File: src/rtl/fft_pipe_sequencer_pkg.sv
// fft_pipe_sequencer_pkg -- shared sizes and state encoding for the FFT pipe sequencer.
// Revision 1.0
`default_nettype none

package fft_pipe_sequencer_pkg;

  localparam int N_POINTS = 8;
  localparam int STAGES   = $clog2(N_POINTS);
  localparam int TAG_W    = 4;
  localparam int CNT_W    = 16;

  typedef enum logic [1:0] {
    ST_IDLE  = 2'd0,
    ST_RUN   = 2'd1,
    ST_DRAIN = 2'd2
  } seq_state_e;

endpackage

`default_nettype wire

File: src/rtl/fft_pipe_sequencer_slot_reg.sv
// fft_pipe_sequencer_slot_reg -- one pipeline slot: occupancy bit plus frame tag.
// Revision 1.0
`default_nettype none

module fft_pipe_sequencer_slot_reg
  import fft_pipe_sequencer_pkg::*;
(
  input  logic             clk_1,
  input  logic             rst_n,
  input  logic             adv,
  input  logic             valid_in,
  input  logic [TAG_W-1:0] tag_in,
  output logic             valid,
  output logic [TAG_W-1:0] tag
);

  logic             valid_d, valid_q;
  logic [TAG_W-1:0] tag_d, tag_q;

  always_comb begin
    valid_d = valid_q;
    tag_d   = tag_q;
    if (adv) begin
      valid_d = valid_in;
      tag_d   = tag_in;
    end
  end

  always_ff @(posedge clk_1 or negedge rst_n) begin
    if (!rst_n) begin
      valid_q <= 1'b0;
      tag_q   <= '0;
    end else begin
      valid_q <= valid_d;
      tag_q   <= tag_d;
    end
  end

  assign valid = valid_q;
  assign tag   = tag_q;

endmodule

`default_nettype wire

File: src/rtl/fft_pipe_sequencer.sv
// fft_pipe_sequencer -- frame handshake, stage enables, stall ripple and flush FSM
// for the 8-point radix-2 pipelined FFT datapath. Revision 1.0
`default_nettype none

module fft_pipe_sequencer
  import fft_pipe_sequencer_pkg::*;
(
  input  logic              clk_1,
  input  logic              rst_n,
  input  logic              in_valid,
  output logic              in_ready,
  input  logic              flush,
  output logic              dp_load,
  output logic [STAGES-1:0] dp_stage_en,
  output logic              out_valid,
  input  logic              out_ready,
  output logic [TAG_W-1:0]  out_tag,
  output logic              busy,
  output logic [CNT_W-1:0]  frames_done
);

  logic [STAGES:0]  v;
  logic [STAGES:0]  v_in;
  logic [STAGES:0]  v_next;
  logic [STAGES:0]  adv;
  logic [TAG_W-1:0] tag_slot [STAGES+1];
  logic [TAG_W-1:0] tag_in   [STAGES+1];

  seq_state_e       state_d, state_q;
  logic [TAG_W-1:0] tag_ctr_d, tag_ctr_q;
  logic [CNT_W-1:0] frames_done_d, frames_done_q;
  logic             out_fire;

  // Advance ripples back from the output: a slot moves if it is empty or its successor moves.
  always_comb begin
    adv[STAGES] = ~v[STAGES] | out_ready;
    for (int k = STAGES - 1; k >= 0; k--) begin
      adv[k] = ~v[k] | adv[k+1];
    end
  end

  assign in_ready = adv[0] & (state_q != ST_DRAIN) & ~flush;
  assign dp_load  = in_valid & in_ready;
  assign out_fire = v[STAGES] & out_ready;

  always_comb begin
    v_in[0]   = dp_load;
    tag_in[0] = tag_ctr_q;
    for (int k = 1; k <= STAGES; k++) begin
      v_in[k]   = v[k-1];
      tag_in[k] = tag_slot[k-1];
    end
    for (int k = 0; k <= STAGES; k++) begin
      v_next[k] = adv[k] ? v_in[k] : v[k];
    end
    for (int k = 0; k < STAGES; k++) begin
      dp_stage_en[k] = v[k] & adv[k+1];
    end
  end

  generate
    for (genvar i = 0; i <= STAGES; i++) begin : g_slot
      fft_pipe_sequencer_slot_reg u_slot (
        .clk_1    (clk_1),
        .rst_n    (rst_n),
        .adv      (adv[i]),
        .valid_in (v_in[i]),
        .tag_in   (tag_in[i]),
        .valid    (v[i]),
        .tag      (tag_slot[i])
      );
    end
  endgenerate

  always_comb begin
    state_d       = state_q;
    tag_ctr_d     = tag_ctr_q;
    frames_done_d = frames_done_q;
    if (dp_load) begin
      tag_ctr_d = tag_ctr_q + TAG_W'(1);
    end
    if (out_fire) begin
      frames_done_d = frames_done_q + CNT_W'(1);
    end
    case (state_q)
      ST_IDLE: begin
        if (flush) begin
          if (|v) state_d = ST_DRAIN;
        end else if (dp_load) begin
          state_d = ST_RUN;
        end
      end
      ST_RUN: begin
        if (flush) begin
          state_d = ST_DRAIN;
        end else if (~(|v) && !dp_load) begin
          state_d = ST_IDLE;
        end
      end
      // Leave DRAIN on the edge that empties the pipe so busy drops right after the last handshake.
      ST_DRAIN: begin
        if (~(|v_next)) state_d = ST_IDLE;
      end
      default: state_d = ST_IDLE;
    endcase
  end

  always_ff @(posedge clk_1 or negedge rst_n) begin
    if (!rst_n) begin
      state_q       <= ST_IDLE;
      tag_ctr_q     <= '0;
      frames_done_q <= '0;
    end else begin
      state_q       <= state_d;
      tag_ctr_q     <= tag_ctr_d;
      frames_done_q <= frames_done_d;
    end
  end

  assign out_valid   = v[STAGES];
  assign out_tag     = tag_slot[STAGES];
  assign busy        = (|v) | (state_q == ST_DRAIN);
  assign frames_done = frames_done_q;

endmodule

`default_nettype wire

File: config.mk
export PLATFORM = asap7
export DESIGN_NAME = fft_pipe_sequencer
export DESIGN_NICKNAME = d
export VERILOG_FILES = /design/src/rtl/fft_pipe_sequencer_pkg.sv /design/src/rtl/fft_pipe_sequencer_slot_reg.sv /design/src/rtl/fft_pipe_sequencer.sv
export SDC_FILE = /design/constraint.sdc
export NUM_CORES = 1
export LEC_CHECK = 0
export ABC_AREA = 1
export ABC_CLOCK_PERIOD_IN_PS = 510
export BUFFER_PORTS_ARGS = -buffer_cell BUFx3_ASAP7_75t_R
export CORE_ASPECT_RATIO = 1.1
export CORE_MARGIN = 1
export CORE_UTILIZATION = 33
export CORNER = TC
export CTS_CLUSTER_SIZE = 12
export DETAILED_ROUTE_END_ITERATION = 7
export GPL_TIMING_DRIVEN = 1
export PLACE_DENSITY = 0.59
export SYNTH_ARGS = -nofsm -noshare
export SYNTH_HDL_FRONTEND = slang
export SYNTH_SLANG_ARGS = --single-unit
File: constraint.sdc
# times in ps, capacitances in fF
create_clock -name clk_1 -period 510 [get_ports clk_1]
set_clock_uncertainty 5 [all_clocks]
set_input_delay 102 -clock clk_1 [delete_from_list [all_inputs] [get_ports clk_1]]
set_output_delay 102 -clock clk_1 [all_outputs]
set_load 0.5 [all_outputs]
==> impl_metrics.env, run 1 <==
export IMPL_status="finished clean"
export IMPL_postSynthCellCount=196
export IMPL_p_leak_nw=23.3
export IMPL_postRouteAntennaNets=0
export IMPL_mostFrequentLayoutCells="DFFASRHQNx1, TIEHIx1, INVx1"
export IMPL_synthAdderAreaFrac=0
export IMPL_startpoint_type="flip-flop"
export IMPL_via_per_inst=5.21
export IMPL_cts_setup_buffers=0
export IMPL_cts_tree="built"
export IMPL_p_sw_frac=0.350
export IMPL_core_um2=87.7
export IMPL_p_switching_w=0.000126
export IMPL_synth_cell_area_um2=29.8
export IMPL_cp_slowest_cell="DFFASRHQNx1"
export IMPL_timing_final_crit_share=0.877
export IMPL_synth_cell_types=26
export IMPL_fin_cells=345
export IMPL_grt_pass1_wl_um=792
export IMPL_fin_nets=278
export IMPL_grt_max_degree=43
export IMPL_m2Wirelength_um=189
export IMPL_reg2reg_slack_ps=173
export IMPL_arrival_ps=340
export IMPL_num_fill_cells=498
export IMPL_slew_violations=0
export IMPL_final_util=0.419
export IMPL_floorplan_rows=36
export IMPL_cts_resized=0
export IMPL_cts_max_level=2
export IMPL_start_util=0.340
export IMPL_critical_path_class="flip-flop to primary output"
export IMPL_p_int_w=0.000235
export IMPL_r2r_start="g_slot[3].u_slot.valid"
export IMPL_pwr_share_clk=0.119
export IMPL_tns_ps=0
export IMPL_via_count=1798
export IMPL_clk_path_buf_depth=2
export IMPL_peakVddDrop_uv=1890
export IMPL_grt_pass1_vias=1823
export IMPL_crit_chain="NOR2x2 > AND3x1 > AO21x2 > NOR2x2 > BUFx3"
export IMPL_synth_seq_cells=42
export IMPL_drt_first_pass_iters=3
export IMPL_die_w_um=11.1
export IMPL_endpoint_kind="primary output"
export IMPL_synth_compound_area_share=0.126
export IMPL_fin_crit_ps=447
export IMPL_max_freq_ghz=2.24
export IMPL_crit_family="simple AND/OR/NAND/NOR gates"
export IMPL_pwr_density_cell_nw_per_um2=9840
export IMPL_cap_violations=0
export IMPL_worstHoldPathType="flip-flop to flip-flop"
export IMPL_synth_avg_cell_area_um2=0.152
export IMPL_syn_to_final_growth_pct=23.1
export IMPL_p_comb_frac=0.407
export IMPL_dp_cells=338
export IMPL_synth_simple_area_share=0.195
export IMPL_max_stage_delay_ps=84
export IMPL_num_antenna_cells=0
export IMPL_cpMostUsedCell="NOR2x2"
export IMPL_wl_m3_um=223
export IMPL_hold_viol_final=0
export IMPL_power_w=0.000361
export IMPL_ys_seq_area_frac=0.534
export IMPL_cts_sinks=42
export IMPL_cts_buffers=5
export IMPL_holdBufCountCts=0
export IMPL_dp_hpwl_um=351
export IMPL_min_delay_start="g_slot[0].u_slot.tag[0]"
export IMPL_drive_gt1_frac=0.249
export IMPL_die_area_um2=132
export IMPL_cts_clk_slew_worst_paths_ps=34
export IMPL_io_pins=32
export IMPL_slew_headroom=0.598
export IMPL_seq_power_share=0.474
export IMPL_worstPathMaxFanout=14
export IMPL_grt_ovfl_total=0
export IMPL_worstMarginPinSlew_ps=129
export IMPL_port_buffers=31
export IMPL_gp_congestion=0.492
export IMPL_root_buffer="BUFx2"
export IMPL_grt_util_all_layers=0.0460
export IMPL_synth_xor_area_share=0.0758
export IMPL_drc=0
export IMPL_clk_latency_ps=52
export IMPL_yosys_warnings=1
export IMPL_drtIter0Drc=48
export IMPL_setup_viol=0
export IMPL_synth_comb_area_leader="simple AND/OR/NAND/NOR gates"
export IMPL_worst_path_buf_inv=1
export IMPL_rsz0062_at_grt="false"
export IMPL_die_height_um=12.0
export IMPL_crit_required_ps=403
export IMPL_dr_wl_m4_um=30
export IMPL_wl_um=458
export IMPL_crit_start="g_slot[3].u_slot.valid"
export IMPL_wl_per_cell_um=1.33
## flip-flops by register name (all words and copies together), names as in the netlist
name / cells
g_slot.u_slot.valid: 4
frames_done: 16
tag_ctr_q: 4
state_q: 2
g_slot.u_slot.tag: 16
## cell families after synthesis
logic type | count (synthesis)
AO/OA/AOI/OAI | 38
XOR/XNOR | 14
flip-flops | 42
other | 1
buffers and inverters | 42
AND/OR/NAND/NOR | 59
## path summary, 6_finish.rpt
kind                                      endpoint  cells past startpoint
max                                        dp_load                      5
min                        g_slot[1].u_slot.tag[0]                      1
max reg2reg                             state_q[1]                      7
min reg2reg                g_slot[1].u_slot.tag[0]                      1
max in group asynchronous  g_slot[1].u_slot.tag[1]                      1
min in group asynchronous          frames_done[14]                      1
## metrics by stage
stage | hold slack (ps) | area (µm²) | setup slack [ps]
global route | 52.8 | 36.7 | 48.1
CTS | 50.5 | 36.7 | 60.6
finish | 49.8 | 36.7 | 62.9
floorplan | 51.1 | 31.6 | 187
detailed placement | 53.6 | 36.2 | 89.6
global placement | 53.3 | 36.2 | 92.0
## synthesized netlist by cell type
library cell	count	area [µm²]
INVx3	1	0.0729
AND2x2	6	0.525
OA21x2	2	0.204
AND3x1	3	0.262
OA211x2	1	0.117
OR3x1	5	0.437
AOI21x1	4	0.467
INVx2	2	0.117
BUFx2	1	0.0729
NAND2x2	1	0.146
TIEHIx1	1	0.0437
NOR2x1	26	2.27
NAND3x1	2	0.321
NOR3x1	1	0.160
NOR2x2	2	0.292
NOR3x2	1	0.292
NAND2x1	9	0.787
INVx1	37	1.62
AND4x1	3	0.306
AO21x2	1	0.102
XOR2x1	1	0.175
AO21x1	22	1.92
XOR2x2	13	2.08
OAI21x1	8	0.933
DFFASRHQNx1	42	15.9
BUFx6f	1	0.146
## power groups by stage
stage	Sequential [W]	Combinational (W)	Clock [W]
global route	0.000174	0.000157	0.0000467
global placement	0.000175	0.000148	0
finish	0.000171	0.000147	0.0000429
detailed placement	0.000175	0.000149	0
floorplan	0.000172	0.000110	0
CTS	0.000172	0.000149	0.0000441
## metal layers
metal,up-vias,part of all wire,track usage
M6,0,0,0
M5,0,0.033,0.0133
M4,19,0.066,0.0170
M7,-,0,0
M2,1006,0.41,0.101
M1,709,-,-
M3,64,0.49,0.0941
## cell type report
type	instances	area, µm²	area share
tie	42	1.84	0.0501
clock buffer	7	0.510	0.0139
inverter	40	1.81	0.0493
tap	72	2.10	0.0572
multi-input combinational	111	11.8	0.322
sequential	42	15.9	0.434
timing repair buffer	31	2.71	0.0739
(Power assumes the default switching activity.)
==> run 2: changes to the inputs <==
--- a/config.mk
+++ b/config.mk
@@ -7,15 +7,16 @@
 export LEC_CHECK = 0
 export ABC_AREA = 1
 export ABC_CLOCK_PERIOD_IN_PS = 510
-export BUFFER_PORTS_ARGS = -buffer_cell BUFx3_ASAP7_75t_R
-export CORE_ASPECT_RATIO = 1.1
+export BUFFER_PORTS_ARGS = -buffer_cell BUFx2_ASAP7_75t_R
+export CELL_PAD_IN_SITES_DETAIL_PLACEMENT = 1
+export CELL_PAD_IN_SITES_GLOBAL_PLACEMENT = 1
 export CORE_MARGIN = 1
 export CORE_UTILIZATION = 33
 export CORNER = TC
 export CTS_CLUSTER_SIZE = 12
 export DETAILED_ROUTE_END_ITERATION = 7
 export GPL_TIMING_DRIVEN = 1
-export PLACE_DENSITY = 0.59
+export PLACE_DENSITY = 0.67
 export SYNTH_ARGS = -nofsm -noshare
 export SYNTH_HDL_FRONTEND = slang
 export SYNTH_SLANG_ARGS = --single-unit
==> run 2 against run 1 <==
  * First-iteration DRC count grew 4.2%
  * Flip-flop and latch count unchanged
  * Worst hold slack better by 1.1 ps
  * Highest routed layer unchanged
==> impl_metrics.env, run 2 (synthesis results as in run 1) <==
export IMPL_status="finished clean"
export IMPL_drc=0
export IMPL_mostFrequentLayoutCells="DFFASRHQNx1, TIEHIx1, INVx1, BUFx2, NOR2x1"
export IMPL_port_buffers=31
export IMPL_hold_depth=1
export IMPL_seq_power_share=0.467
export IMPL_crit_family="simple AND/OR/NAND/NOR gates"
export IMPL_startpoint_type="flip-flop"
export IMPL_grt_use_m2=0.114
export IMPL_tns_ps=0
export IMPL_io_pins=32
export IMPL_cts_clk_slew_worst_paths_ps=36
export IMPL_postRouteAntennaNets=0
export IMPL_wl_um=458
export IMPL_die_w_um=11.5
export IMPL_start_util=0.344
export IMPL_m4_usage=0.0149
export IMPL_p_sw_frac=0.344
export IMPL_cts_setup_buffers=0
export IMPL_p_switching_w=0.000126
export IMPL_grt_util_all_layers=0.0459
export IMPL_crit_chain="NOR2x2 > AND3x1 > AO21x2 > NOR2x2 > BUFx2"
export IMPL_cts_sinks=42
export IMPL_cts_resized=0
export IMPL_gp_congestion=0.499
export IMPL_drive_gt1_frac=0.252
export IMPL_dpl_worst_slack_ps=85.7
export IMPL_drt_first_pass_iters=2
export IMPL_die_height_um=11.5
export IMPL_power_w=0.000367
export IMPL_fin_crit_ps=451
export IMPL_setup_slack_ps=58.5
export IMPL_p_comb_frac=0.377
export IMPL_drtIter0Drc=50
export IMPL_core_um2=86.8
export IMPL_arrival_ps=344
export IMPL_holdBufCountCts=0
export IMPL_p_int_w=0.000241
export IMPL_grt_ovfl_total=0
export IMPL_grt_pass1_vias=1716
export IMPL_root_buffer="BUFx2"
export IMPL_cts_tree="built"
export IMPL_cts_buffers=5
export IMPL_die_area_um2=132
export IMPL_worstHoldPathType="flip-flop to flip-flop"
export IMPL_final_util=0.420
export IMPL_floorplan_rows=34
export IMPL_clk_latency_ps=55
export IMPL_wl_per_cell_um=1.34
export IMPL_slew_violations=0
export IMPL_pwr_share_clk=0.156
export IMPL_setup_viol=0
export IMPL_worstPathMaxFanout=14
export IMPL_grt_pass1_wl_um=792
export IMPL_peakVddDrop_uv=1980
export IMPL_cpMostUsedCell="NOR2x2"
export IMPL_grt_max_degree=43
export IMPL_hold_viol_final=0
export IMPL_r2r_cells=7
export IMPL_max_freq_ghz=2.22
export IMPL_clk_path_buf_depth=2
export IMPL_cp_depth=5
export IMPL_crit_required_ps=403
export IMPL_fin_nets=278
export IMPL_cap_violations=0
export IMPL_via_per_inst=5.23
export IMPL_via_count=1790
export IMPL_pwr_density_cell_nw_per_um2=10100
export IMPL_timing_final_crit_share=0.885
export IMPL_slew_headroom=0.387
export IMPL_cp_slowest_cell="DFFASRHQNx1"
export IMPL_rsz0062_at_grt="false"
export IMPL_global_route_usage_m3=0.0775
export IMPL_max_stage_delay_ps=85
export IMPL_endpoint_kind="primary output"
export IMPL_worstMarginPinSlew_ps=196
export IMPL_p_leak_nw=22.3
export IMPL_cts_max_level=2
export IMPL_worst_path_buf_inv=1
export IMPL_dp_hpwl_um=350
export IMPL_critical_path_class="flip-flop to primary output"
export IMPL_top_usage_layer="M2"
export IMPL_syn_to_final_growth_pct=22.3
export IMPL_num_antenna_cells=0
==> run 2: cell count changes in the layout (fill, tap and decap cells not counted) <==
cell / delta
BUFx3: -31
BUFx2: +30
BUFx10: +1
BUFx8: +1
==> run 2: cell type report <==
| cell class | count | area (µm²) |
|---|---|---|
| well taps | 68 | 1.98 |
| clock buffers | 8 | 0.816 |
| multi-input cells | 111 | 11.8 |
| inverters | 40 | 1.81 |
| repair buffers | 31 | 2.26 |
| fillers | 557 | 50.3 |
| flip-flops and latches | 42 | 15.9 |
| tie cells | 42 | 1.84 |
==> run 2: worst paths after layout <==
check / start / endpoint / slack [ps]
setup / recovery: g_slot[3].u_slot.valid / dp_load / 59
hold / removal: g_slot[2].u_slot.tag[3] / g_slot[2].u_slot.tag[3] / 51
setup reg to reg: g_slot[3].u_slot.valid / state_q[1] / 171
hold reg to reg: g_slot[2].u_slot.tag[3] / g_slot[2].u_slot.tag[3] / 51
max in group asynchronous: rst_n / g_slot[1].u_slot.tag[1] / 385
min in group asynchronous: rst_n / frames_done[11] / 68
==> run 2: stage by stage <==
stage / hold slack, ps / instances / instance area [µm²]
final: 50.9 / 342 / 36.4
after global routing: 53.4 / 342 / 36.4
after detailed placement: 53.7 / 334 / 35.6
after CTS: 51.2 / 342 / 36.4
after global placement: 53.7 / 334 / 35.6
after floorplan: 51.1 / 237 / 31.6
==> run 2: metal layers <==
| metal | routed length, µm | share of wire |
|---|---|---|
| M4 | 28 | 0.061 |
| M7 | 0 | 0 |
| M3 | 197 | 0.43 |
| M5 | 21 | 0.046 |
| M2 | 210 | 0.46 |
| M6 | 0 | 0 |
==> run 2: power groups by stage <==
stage	clock, W	combinational, W	sequential (W)
after detailed placement	0	0.000140	0.000175
after global routing	0.0000609	0.000148	0.000175
after CTS	0.0000582	0.000141	0.000172
final	0.0000572	0.000138	0.000171
after floorplan	0	0.000110	0.000172
after global placement	0	0.000139	0.000175
==> run 3: changes to the inputs <==
--- a/config.mk
+++ b/config.mk
@@ -8,6 +8,7 @@
 export ABC_AREA = 1
 export ABC_CLOCK_PERIOD_IN_PS = 510
 export BUFFER_PORTS_ARGS = -buffer_cell BUFx2_ASAP7_75t_R
+export CAP_MARGIN = 40
 export CELL_PAD_IN_SITES_DETAIL_PLACEMENT = 1
 export CELL_PAD_IN_SITES_GLOBAL_PLACEMENT = 1
 export CORE_MARGIN = 1
@@ -17,6 +18,7 @@
 export DETAILED_ROUTE_END_ITERATION = 7
 export GPL_TIMING_DRIVEN = 1
 export PLACE_DENSITY = 0.67
+export REMOVE_ABC_BUFFERS = 1
 export SYNTH_ARGS = -nofsm -noshare
 export SYNTH_HDL_FRONTEND = slang
 export SYNTH_SLANG_ARGS = --single-unit
==> run 3 against run 2 <==
  * Largest power group unchanged
  * Critical endpoint unchanged
  * Flip-flop and latch count is the same
  * Sequential power about the same
  * Critical path type unchanged
  * Worst hold slack lost 0.46 ps
  * Highest routed layer unchanged
  * Power down 3.1%
==> impl_metrics.env, run 3 (synthesis results as in run 1) <==
export IMPL_status="finished clean"
export IMPL_io_pins=32
export IMPL_floorplan_rows=34
export IMPL_hold_viol_final=0
export IMPL_mostFrequentLayoutCells="DFFASRHQNx1, TIEHIx1, INVx1, BUFx2, NOR2x1"
export IMPL_worstPathMaxFanout=14
export IMPL_endpoint_kind="primary output"
export IMPL_cts_max_level=2
export IMPL_arrival_ps=342
export IMPL_root_buffer="BUFx2"
export IMPL_wl_per_cell_um=1.36
export IMPL_num_fill_cells=550
export IMPL_post_dp_cell_area_um2=35.6
export IMPL_drtIter0Drc=59
export IMPL_drc=0
export IMPL_cts_resized=0
export IMPL_setup_slack_ps=61.3
export IMPL_peakVddDrop_uv=1990
export IMPL_start_util=0.344
export IMPL_cts_sinks=42
export IMPL_slew_violations=0
export IMPL_clk_path_buf_depth=2
export IMPL_pwr_density_cell_nw_per_um2=9820
export IMPL_worstMarginPinSlew_ps=189
export IMPL_grt_ovfl_total=0
export IMPL_fin_nets=278
export IMPL_core_um2=86.8
export IMPL_r2r_cells=7
export IMPL_p_leak_nw=22.0
export IMPL_max_stage_delay_ps=84
export IMPL_cap_violations=0
export IMPL_port_buffers=31
export IMPL_dp_hpwl_um=356
export IMPL_clk_latency_ps=55
export IMPL_regArea_um2=15.9
export IMPL_cts_buffers=5
export IMPL_crit_required_ps=403
export IMPL_grt_pass1_wl_um=794
export IMPL_timing_final_crit_share=0.880
export IMPL_drive_gt1_frac=0.252
export IMPL_cts_tree="built"
export IMPL_drt_first_pass_iters=2
export IMPL_cp_slowest_cell="DFFASRHQNx1"
export IMPL_gp_congestion=0.503
export IMPL_cts_setup_buffers=0
export IMPL_cpMostUsedCell="NOR2x2"
export IMPL_critical_path_class="flip-flop to primary output"
export IMPL_grt_util_all_layers=0.0462
export IMPL_hold_depth=1
export IMPL_slew_headroom=0.409
export IMPL_setup_viol=0
export IMPL_wl_um=464
export IMPL_rsz0062_at_grt="false"
export IMPL_cts_clk_slew_worst_paths_ps=39
export IMPL_fin_crit_ps=449
export IMPL_die_area_um2=132
export IMPL_stdcell_area_um2=36.2
export IMPL_multi_input_area_um2=11.8
export IMPL_startpoint_type="flip-flop"
export IMPL_grt_max_degree=43
export IMPL_num_antenna_cells=0
export IMPL_via_per_inst=5.25
export IMPL_dpl_worst_slack_ps=86.3
export IMPL_via_count=1794
export IMPL_holdBufCountCts=0
export IMPL_worstHoldPathType="flip-flop to flip-flop"
export IMPL_syn_to_final_growth_pct=21.5
export IMPL_grt_pass1_vias=1756
export IMPL_max_freq_ghz=2.23
export IMPL_tns_ps=0
export IMPL_crit_chain="NOR2x2 > AND3x1 > AO21x2 > NOR2x2 > BUFx2"
export IMPL_die_w_um=11.5
export IMPL_postRouteAntennaNets=0
export IMPL_die_height_um=11.5
==> run 3: cell count changes in the layout (fill, tap and decap cells not counted), sizes merged <==
cell,change
INV,+2
BUF,-2
==> run 3: per-stage QoR <==
step	total power [W]	instances	hold WS (ps)	util
final	0.000356	342	50.4	0.417
after global routing	0.000373	342	53.3	0.417
after CTS	0.000361	342	50.8	0.417
after detailed placement	0.000316	334	53.7	0.411
after global placement	0.000314	334	53.4	0.411
after floorplan	0.000281	235	51.1	-
==> run 3: metal layers <==
metal / routed length [µm] / global-route usage
M7: 0 / 0
M5: 26 / 0.0244
M2: 201 / 0.106
M3: 210 / 0.0823
M6: 0 / 0
M4: 25 / 0.0173
==> run 3: layout make-up <==
class	instances	share of cell area
flip-flops and latches	42	0.440
multi-input cells	111	0.326
repair buffers	31	0.0624
well taps	68	0.0548
tie cells	42	0.0507
inverters	40	0.0499
clock buffers	6	0.0121
clock inverters	2	0.00443
==> run 3: final timing paths <==
kind,from,endpoint,slack (ps)
setup / recovery,g_slot[3].u_slot.valid,dp_load,61
hold / removal,g_slot[2].u_slot.tag[0],g_slot[2].u_slot.tag[0],50
setup reg to reg,g_slot[3].u_slot.valid,state_q[1],178
hold reg to reg,g_slot[2].u_slot.tag[0],g_slot[2].u_slot.tag[0],50
max in group asynchronous,rst_n,g_slot[3].u_slot.tag[2],389
min in group asynchronous,rst_n,frames_done[11],72
==> run 3: worst max-delay path, delay by kind of cell, from the launching register on <==
kind | cells | cell delay [ps]
AO/OA/AOI/OAI | 1 | 38
buffers and inverters | 1 | 29
flip-flops | 1 | 84
AND/OR/NAND/NOR | 3 | 135
==> run 3: where the power goes <==
group / internal, W / switching, W
registers: 0.000142 / 0.0000295
logic: 0.0000719 / 0.0000665
clock network: 0.0000137 / 0.0000320
